===== config.mk =====
export PLATFORM = ihp-sg13g2
export DESIGN_NAME = exp_sum_accumulator
export DESIGN_NICKNAME = d
export VERILOG_FILES = /design/src/rtl/exp_sum_accumulator_pkg.sv /design/src/rtl/exp_sum_accumulator_sat_shift.sv /design/src/rtl/exp_sum_accumulator.sv
export SDC_FILE = /design/constraint.sdc
export NUM_CORES = 1
export LEC_CHECK = 0
export ABC_AREA = 1
export BUFFER_PORTS_ARGS = -buffer_cell sg13g2_buf_4
export CAP_MARGIN = 10
export CELL_PAD_IN_SITES_DETAIL_PLACEMENT = 1
export CELL_PAD_IN_SITES_GLOBAL_PLACEMENT = 1
export CORE_AREA = 20 20 182 201
export DETAILED_ROUTE_END_ITERATION = 10
export DIE_AREA = 0 0 202 221
export PLACE_DENSITY_LB_ADDON = 0.25
export SYNTH_ARGS = -nofsm -noshare
export SYNTH_HDL_FRONTEND = slang
export SYNTH_HIERARCHICAL = 1
export SYNTH_SLANG_ARGS = --single-unit

===== constraint.sdc =====
create_clock -name clock_i -period 2.26 [get_ports clock_i]
set_clock_uncertainty 0.05 [all_clocks]
set_input_delay 0.226 -clock clock_i [delete_from_list [all_inputs] [get_ports clock_i]]
set_output_delay 0.226 -clock clock_i [all_outputs]
set_load 0.05 [all_outputs]

===== src/rtl/exp_sum_accumulator_pkg.sv =====
// Shared softmax definitions: accumulator FSM encoding and width helpers.
package exp_sum_accumulator_pkg;

    localparam logic [0:0] ST_ACCUM = 1'b0;
    localparam logic [0:0] ST_DONE  = 1'b1;

    // Counter width able to hold 0..num inclusive.
    function automatic int unsigned cnt_w(input int unsigned num);
        return $clog2(num + 1);
    endfunction

    function automatic int unsigned acc_w(input int unsigned data_size, input int unsigned guard);
        return data_size + guard;
    endfunction

endpackage


===== src/rtl/exp_sum_accumulator_sat_shift.sv =====
// Right-shifts the accumulator and saturates the result to the output width.
module sat_shift
    import exp_sum_accumulator_pkg::*;
#(
    parameter int unsigned IN_W  = 36,
    parameter int unsigned OUT_W = 32,
    parameter int unsigned SHIFT = 4
) (
    input  logic [IN_W-1:0]  value,
    output logic [OUT_W-1:0] result_c
);

    logic [IN_W-1:0] shifted;

    assign shifted = value >> SHIFT;

    generate
        if (IN_W > OUT_W) begin : g_sat
            assign result_c = (|shifted[IN_W-1:OUT_W]) ? '1 : shifted[OUT_W-1:0];
        end else begin : g_pass
            assign result_c = OUT_W'(shifted);
        end
    endgenerate

endmodule


===== src/rtl/exp_sum_accumulator.sv =====
// Frame accumulator for softmax exponentials: sums up to NUM_DATA elements,
// presents the scaled, saturated sum with a valid/ready handshake.
module exp_sum_accumulator
    import exp_sum_accumulator_pkg::*;
#(
    parameter int unsigned DATA_SIZE  = 32,
    parameter int unsigned NUM_DATA   = 10,
    parameter int unsigned GUARD_BITS = 4,
    parameter int unsigned FRAC_SHIFT = 4,
    localparam int unsigned CNT_W     = cnt_w(NUM_DATA),
    localparam int unsigned ACC_W     = acc_w(DATA_SIZE, GUARD_BITS)
) (
    input  logic                 clock_i,
    input  logic                 reset_i,
    input  logic [DATA_SIZE-1:0] data_i,
    input  logic                 data_valid_i,
    output logic                 data_ready_o,
    input  logic                 last_i,
    output logic [DATA_SIZE-1:0] sum_o,
    output logic                 sum_valid_o,
    input  logic                 sum_ready_i,
    output logic [CNT_W-1:0]     count_o,
    output logic                 overflow_o
);

    logic [0:0]           state_q;
    logic [0:0]           state_nxt;
    logic [ACC_W-1:0]     acc_q;
    logic [ACC_W-1:0]     acc_nxt;
    logic [ACC_W:0]       acc_sum;
    logic [CNT_W-1:0]     cnt_q;
    logic [CNT_W-1:0]     cnt_nxt;
    logic                 ovf_q;
    logic                 ovf_nxt;
    logic                 load_sum;
    logic                 ready_q;
    logic                 valid_q;
    logic [DATA_SIZE-1:0] sum_q;
    logic [DATA_SIZE-1:0] sat_c;

    // sum_o is loaded from the post-add value so the final element is included.
    sat_shift #(
        .IN_W  (ACC_W),
        .OUT_W (DATA_SIZE),
        .SHIFT (FRAC_SHIFT)
    ) u_sat_shift (
        .value    (acc_nxt),
        .result_c (sat_c)
    );

    always_comb begin
        state_nxt = state_q;
        acc_nxt   = acc_q;
        cnt_nxt   = cnt_q;
        ovf_nxt   = ovf_q;
        load_sum  = 1'b0;
        acc_sum   = {1'b0, acc_q} + (ACC_W + 1)'(data_i);
        if (state_q == ST_ACCUM) begin
            if (data_valid_i) begin
                cnt_nxt = cnt_q + CNT_W'(1);
                // Once the carry is lost the frame total is meaningless; pin it at max.
                if (ovf_q || acc_sum[ACC_W]) begin
                    acc_nxt = '1;
                    ovf_nxt = 1'b1;
                end else begin
                    acc_nxt = acc_sum[ACC_W-1:0];
                end
                if (last_i || (cnt_nxt == CNT_W'(NUM_DATA))) begin
                    state_nxt = ST_DONE;
                    load_sum  = 1'b1;
                end
            end
        end else begin
            if (sum_ready_i) begin
                state_nxt = ST_ACCUM;
                acc_nxt   = '0;
                cnt_nxt   = '0;
                ovf_nxt   = 1'b0;
            end
        end
    end

    always_ff @(posedge clock_i or posedge reset_i) begin
        if (reset_i) begin
            state_q <= ST_ACCUM;
            acc_q   <= '0;
            cnt_q   <= '0;
            ovf_q   <= 1'b0;
            sum_q   <= '0;
            ready_q <= 1'b1;
            valid_q <= 1'b0;
        end else begin
            state_q <= state_nxt;
            acc_q   <= acc_nxt;
            cnt_q   <= cnt_nxt;
            ovf_q   <= ovf_nxt;
            ready_q <= (state_nxt == ST_ACCUM);
            valid_q <= (state_nxt == ST_DONE);
            if (load_sum) begin
                sum_q <= sat_c;
            end
        end
    end

    assign data_ready_o = ready_q;
    assign sum_valid_o  = valid_q;
    assign sum_o        = sum_q;
    assign count_o      = cnt_q;
    assign overflow_o   = ovf_q;

endmodule


==> results of run 1 <==
==> metal layers <==
metal	vias to the layer above	wire length (um)	track usage
Metal1	2349	-	-
Metal2	1933	11200	0.161
Metal3	61	8160	0.0933
Metal4	0	391	0.000403
Metal5	-	0	0
==> synthesized netlist by cell type <==
master and instances:
nand2_1 120, dfrbpq_1 75, inv_1 60, nor2_1 60
a21oi_1 48, buf_1 41, nand3_1 38, mux2_1 32
o21ai_1 30, nand2_2 18, a22oi_1 15, nor2b_1 15
nand2b_1 9, and2_1 7, xnor2_1 7, nor3_1 6
xor2_1 6, buf_8 4, or2_2 4, a21o_1 2
buf_4 2, nor4_1 2, or2_1 2, a221oi_1 1
buf_16 1, inv_2 1, nand2b_2 1, nand4_1 1
nor2_2 1
==> area by class of cell <==
| class | count | area (um^2) | area share |
|---|---|---|---|
| sequential | 75 | 3680 | 0.331 |
| timing repair buffer | 201 | 2260 | 0.203 |
| inverter | 61 | 334 | 0.0300 |
| multi-input combinational | 425 | 4080 | 0.367 |
| clock inverter | 5 | 27.2 | 0.00245 |
| clock buffer | 17 | 749 | 0.0674 |
==> power by group <==
| part | switching [mW] | internal [mW] |
|---|---|---|
| Combinational | 1.89 | 1.44 |
| Sequential | 0.271 | 2.65 |
| Clock | 0.459 | 1.07 |
| Total | 2.62 | 5.16 |
==> state kept, by name (all words and copies together), names as in the netlist <==
| register | count |
|---|---|
| count_o | 4 |
| sum_o | 32 |
| overflow_o | 1 |
| acc_q | 36 |
| sum_valid_o | 1 |
| data_ready_o | 1 |
==> path summary, 6_finish.rpt <==
| kind | end | slack (ns) | cells after the start |
|---|---|---|---|
| max in group asynchronous | sum_o[13] | 1.38 | 5 |
| hold / removal | count_o[1] | 0.06 | 2 |
| setup reg to reg | acc_q[0] | -0.30 | 29 |
| hold reg to reg | count_o[3] | 0.26 | 1 |
| min in group asynchronous | sum_o[30] | 0.18 | 2 |
| setup / recovery | acc_q[0] | -0.30 | 29 |
==> worst max-delay path, delay by kind of cell (launching register included) <==
| family | cells | cell delay, ns |
|---|---|---|
| buf+inv | 3 | 0.32 |
| simple gates | 23 | 1.60 |
| flops | 1 | 0.19 |
| compound gates | 3 | 0.28 |
==> per-stage QoR <==
| step | util | setup WS (ns) | power, mW | instance area (um^2) |
|---|---|---|---|---|
| 2_1_floorplan | - | -0.136 | 5.03 | 8510 |
| 4_1_cts | 0.380 | -0.285 | 7.72 | 10900 |
| 5_1_grt | 0.387 | -0.558 | 8.28 | 11100 |
| 3_5_place_dp | 0.339 | -0.418 | 5.95 | 9750 |
| 3_3_place_gp | 0.339 | -0.329 | 5.90 | 9750 |
| 6_report | 0.387 | -0.297 | 7.78 | 11100 |
==> kinds of logic (layout without fill, tap and decap cells) <==
kind of cell	Yosys count	after routing	synth area share
xor gates and xnor gates	13	13	0.0223
muxes	32	32	0.0687
DFF	75	75	0.434
buffers and inverters	109	284	0.0946
AOI/OAI and AO/OA	96	96	0.108
and+or+nand+nor	284	284	0.272
==> what timing repair did <==
action,4_1_cts,5_1_grt
hold endpoints to repair,0,0
hold buffers,0,0
resized for setup,11,23
pin swaps,3,7
setup endpoints to repair,69,69
setup buffers,47,11
==> flow_metrics.py, run 1 <==
metrics = {
    "status": {
        "outcome": "finished with violations",
        "violations": "max-fanout violations, negative setup slack",
    },
    "synth": {
        "synth_seq_area_share": 0.434,
        "synth.area.top_cells": "dfrbpq_1, nand2_1, mux2_1",
        "yosys.area.top_type": "dfrbpq_1",
        "ys_types": 29,
        "synth_area_per_cell_um2": 13.9,
        "syn_inst": 609,
        "syn_nets": 646,
        "synth_top_area_share": 0.434,
        "syn-cell-area_um2": 8460,
        "synth-seq-cells": 75,
        "yosysWarnings": 4,
    },
    "global_routing": {
        "overflow": 0,
        "grt_max_degree": 17,
        "grtUsageTotal": 0.0616,
        "antenna_found_initial": 0,
        "first_global_vias": 4772,
        "grt_pass1_wl_um": 31200,
    },
    "power": {
        "p_leak_nw": 1100,
        "peakVddDrop_v": 0.00864,
        "power_per_cell_area_nw_per_um2": 700,
    },
    "worst_setup_path": {
        "end_kind": "register",
        "cp_max_fo": 6,
        "r2r-start": "acc_q[0]",
        "worstPathRequired_ns": 2.38,
        "cpPeakStageDelay_ns": 0.19,
        "crit_top_cell": "nand2_2",
        "worstSetupPathType": "register to register",
        "cp.arrival_ns": 2.68,
        "critPathLaunchType": "register",
        "startpoint": "acc_q[0]",
        "cp_slowest_cell": "dfrbpq_2",
    },
    "place": {
        "place_congestion": 0.518,
        "dp_cells": 713,
        "port_buffers": 75,
        "post-dp-hpwl_um": 15200,
    },
    "sta": {
        "drv_fanout": 1,
        "tightest_slew_ns": 0.657,
        "period_minus_slack_ns": 2.56,
        "post-route-period-util": 1.13,
        "fin_hold_ws_ns": 0.0557,
        "finalSetupTns_ns": -16.31,
        "drv_slew": 0,
        "slew_headroom": 0.738,
        "fmax_mhz": 391,
        "grt_setup_unrepaired": "yes",
        "setup_viol": 69,
        "worst_slack_ns": -0.297,
        "timing_hold_violations_final": 0,
    },
    "drt": {
        "drt-total-wl_um": 19700,
        "drc": 0,
        "via_per_inst": 5.54,
        "wl_per_cell_um": 25.1,
        "ant_nets": 0,
        "dr.first_iter.drc_count": 149,
        "dr.pass1.iters": 4,
        "vias": 4343,
    },
    "clock_tree": {
        "clock_path_buffers": 2,
        "clk_pin_slew_worst_paths_ns": 0.03,
        "clock-sinks": 75,
        "cts_root_buffer": "buf_8",
        "tritoncts": "built",
        "insertion_delay_ns": 0.30,
        "cts.htree.levels": 4,
        "numCtsBuffers": 17,
    },
    "hold_path": {
        "worstHoldStart": "sum_ready_i",
        "hold_class": "primary input to register",
    },
    "floorplanning": {
        "die_area_um2": 44600,
        "row_count": 47,
        "core_um2": 28700,
        "fp.dieH_um": 221,
        "start_util": 0.294,
        "n_tap_cell": 0,
        "dieWidth_um": 202,
        "num_io_pins": 76,
    },
    "finish": {
        "fillers": 2092,
        "antenna_cells": 0,
        "drive_gt1_frac": 0.210,
        "syn2layout_area_growth_pct": 31.5,
        "layout.nets": 818,
        "final_common_cell": "buf_1",
        "most-common-layout-cells": "buf_1, nand2_1, buf_4, dfrbpq_1, inv_1",
        "final_cell_count_no_fill": 784,
    },
    "run": {
        "max_cap_viol_count": 0,
    },
}
Power figures use the tool's default switching activity.
==> run 2: changes to the inputs <==
Settings changed: REMOVE_ABC_BUFFERS from default to 1.
==> run 2 against run 1 <==
  * The run still ends with max-fanout violations, negative setup slack unresolved
  * Hold slack better by 0.015 ns
  * Register-to-register slack worse by 0.17 ns
  * Worst setup slack worse by 0.17 ns
  * Combinational power is 1% lower
  * First-iteration DRC count is 49% higher
  * Core utilization is 0.15 points lower
  * Non-clock buffer count is 12 higher
  * Power is 0.37% lower
  * Sequential cell count stayed put
  * Maximum frequency is 6.4% lower
  * Global-route usage hardly changed
==> flow_metrics.py, run 2 (synthesis results as in run 1) <==
metrics = {
    "clock_tree": {
        "cts_hold_buffers": 0,
        "cts_root_buffer": "buf_8",
        "clk_pin_slew_worst_paths_ns": 0.03,
        "insertion_delay_ns": 0.30,
        "cts.htree.levels": 4,
        "clock_path_buffers": 2,
        "clock-sinks": 75,
        "numCtsBuffers": 17,
        "tritoncts": "built",
    },
    "place": {
        "place_congestion": 0.509,
        "post-dp-hpwl_um": 15500,
        "dp_cells": 716,
        "port_buffers": 75,
        "placed_cell_area_um2": 9710,
        "pre_cts_slack_ns": -0.428,
    },
    "global_routing": {
        "grt_pass1_wl_um": 31400,
        "grt_max_degree": 17,
        "grtUsageTotal": 0.0620,
        "first_global_vias": 4840,
        "overflow": 0,
        "antenna_found_initial": 0,
    },
    "drt": {
        "vias": 4466,
        "metal3WireLength_um": 8560,
        "wl_metal4_um": 492,
        "wl_metal2_um": 11300,
        "via_per_inst": 5.61,
        "drt-total-wl_um": 20400,
        "wl_per_cell_um": 25.6,
        "ant_nets": 0,
        "dr.first_iter.drc_count": 222,
        "routed.top_layer": "Metal4",
        "drc": 0,
        "dr.pass1.iters": 4,
    },
    "worst_setup_path": {
        "cp.arrival_ns": 2.86,
        "end_kind": "register",
        "cpPeakStageDelay_ns": 0.19,
        "critPathLaunchType": "register",
        "worstSetupPathType": "register to register",
        "worstPathRequired_ns": 2.39,
        "crit_top_cell": "buf_1",
        "cp_max_fo": 2,
        "cp_slowest_cell": "dfrbpq_2",
    },
    "floorplanning": {
        "core_um2": 28700,
        "dieWidth_um": 202,
        "num_io_pins": 76,
        "fp.dieH_um": 221,
        "row_count": 47,
        "n_tap_cell": 0,
        "start_util": 0.294,
        "die_area_um2": 44600,
    },
    "finish": {
        "syn2layout_area_growth_pct": 31.0,
        "final_cell_count_no_fill": 796,
        "drive_gt1_frac": 0.186,
        "largest_register_ffs": 36,
        "antenna_cells": 0,
        "largest-register": "acc_q",
        "final_common_cell": "buf_1",
        "design_area_um2": 11100,
        "most-common-layout-cells": "buf_1, nand2_1, buf_4, dfrbpq_1, inv_1",
        "layout.nets": 830,
        "fillers": 2124,
    },
    "sta": {
        "setup_viol": 69,
        "drv_fanout": 1,
        "grt_setup_unrepaired": "yes",
        "fmax_mhz": 366,
        "period_minus_slack_ns": 2.73,
        "worst_slack_ns": -0.472,
        "drv_slew": 0,
        "post-route-period-util": 1.21,
        "timing_hold_violations_final": 0,
        "tightest_slew_ns": 0.462,
        "slew_headroom": 0.816,
    },
    "status": {
        "outcome": "finished with violations",
        "violations": "max-fanout violations, negative setup slack",
    },
    "power": {
        "peakVddDrop_v": 0.0122,
        "p_leak_nw": 1100,
        "power_per_cell_area_nw_per_um2": 700,
    },
    "run": {
        "max_cap_viol_count": 0,
    },
    "hold_path": {
        "hold_class": "primary input to register",
    },
}
-- run 2: layout make-up --
class | count | area (um^2) | share of cell area
Multi-Input combinational cell | 425 | 4040 | 0.365
Sequential cell | 75 | 3680 | 0.332
Timing Repair Buffer | 213 | 2250 | 0.203
Clock buffer | 17 | 749 | 0.0676
Inverter | 61 | 334 | 0.0301
Clock inverter | 5 | 27.2 | 0.00246
-- run 2: repair_timing --
item | CTS | global route
gates resized for setup | 7 | 20
pin swaps | 3 | 8
setup buffers | 40 | 25
endpoints found under the setup margin | 69 | 69
hold endpoints to repair | 0 | 0
-- run 2: path summary, 6_finish.rpt --
check                       startpoint         end  slack (ns)  depth (start not counted)
min in group asynchronous      reset_i    acc_q[6]        0.36                          3
hold / removal             sum_ready_i  count_o[1]        0.07                          2
setup / recovery              acc_q[0]    sum_o[8]       -0.47                         32
max in group asynchronous      reset_i   sum_o[20]        1.45                          4
hold reg to reg            sum_valid_o  count_o[1]        0.27                          1
setup reg to reg              acc_q[0]    sum_o[8]       -0.47                         32
-- run 2: where the power goes --
part           internal (mW)  switching, mW  total, mW
sequential              2.65          0.283       2.93
clock                   1.06          0.461       1.53
combinational           1.40           1.89       3.29
total                   5.11           2.64       7.75
-- run 2: layer usage --
metal / up-vias / GRT usage
Metal5: - / 0
Metal4: 0 / 0.00262
Metal3: 64 / 0.0975
Metal2: 2018 / 0.155
Metal1: 2384 / -
-- run 2: worst max-delay path: cells and delay by family, from the launching register on --
kind                   cells  cell delay, ns
AOI/OAI and AO/OA          3            0.25
buffers and inverters     15            1.01
DFF                        1            0.19
muxes                      1            0.10
and+or+nand+nor           13            1.00
-- run 2: per-stage QoR --
stage	util	hold WS (ns)	total power [mW]	setup TNS (ns)
after floorplan	-	0.257	4.84	-10.86
after global placement	0.338	0.236	5.88	-19.41
after detailed placement	0.338	0.251	5.93	-24.21
after CTS	0.376	0.0484	7.63	-13.09
after global routing	0.385	0.0482	8.24	-43.73
final	0.385	0.0709	7.75	-23.26
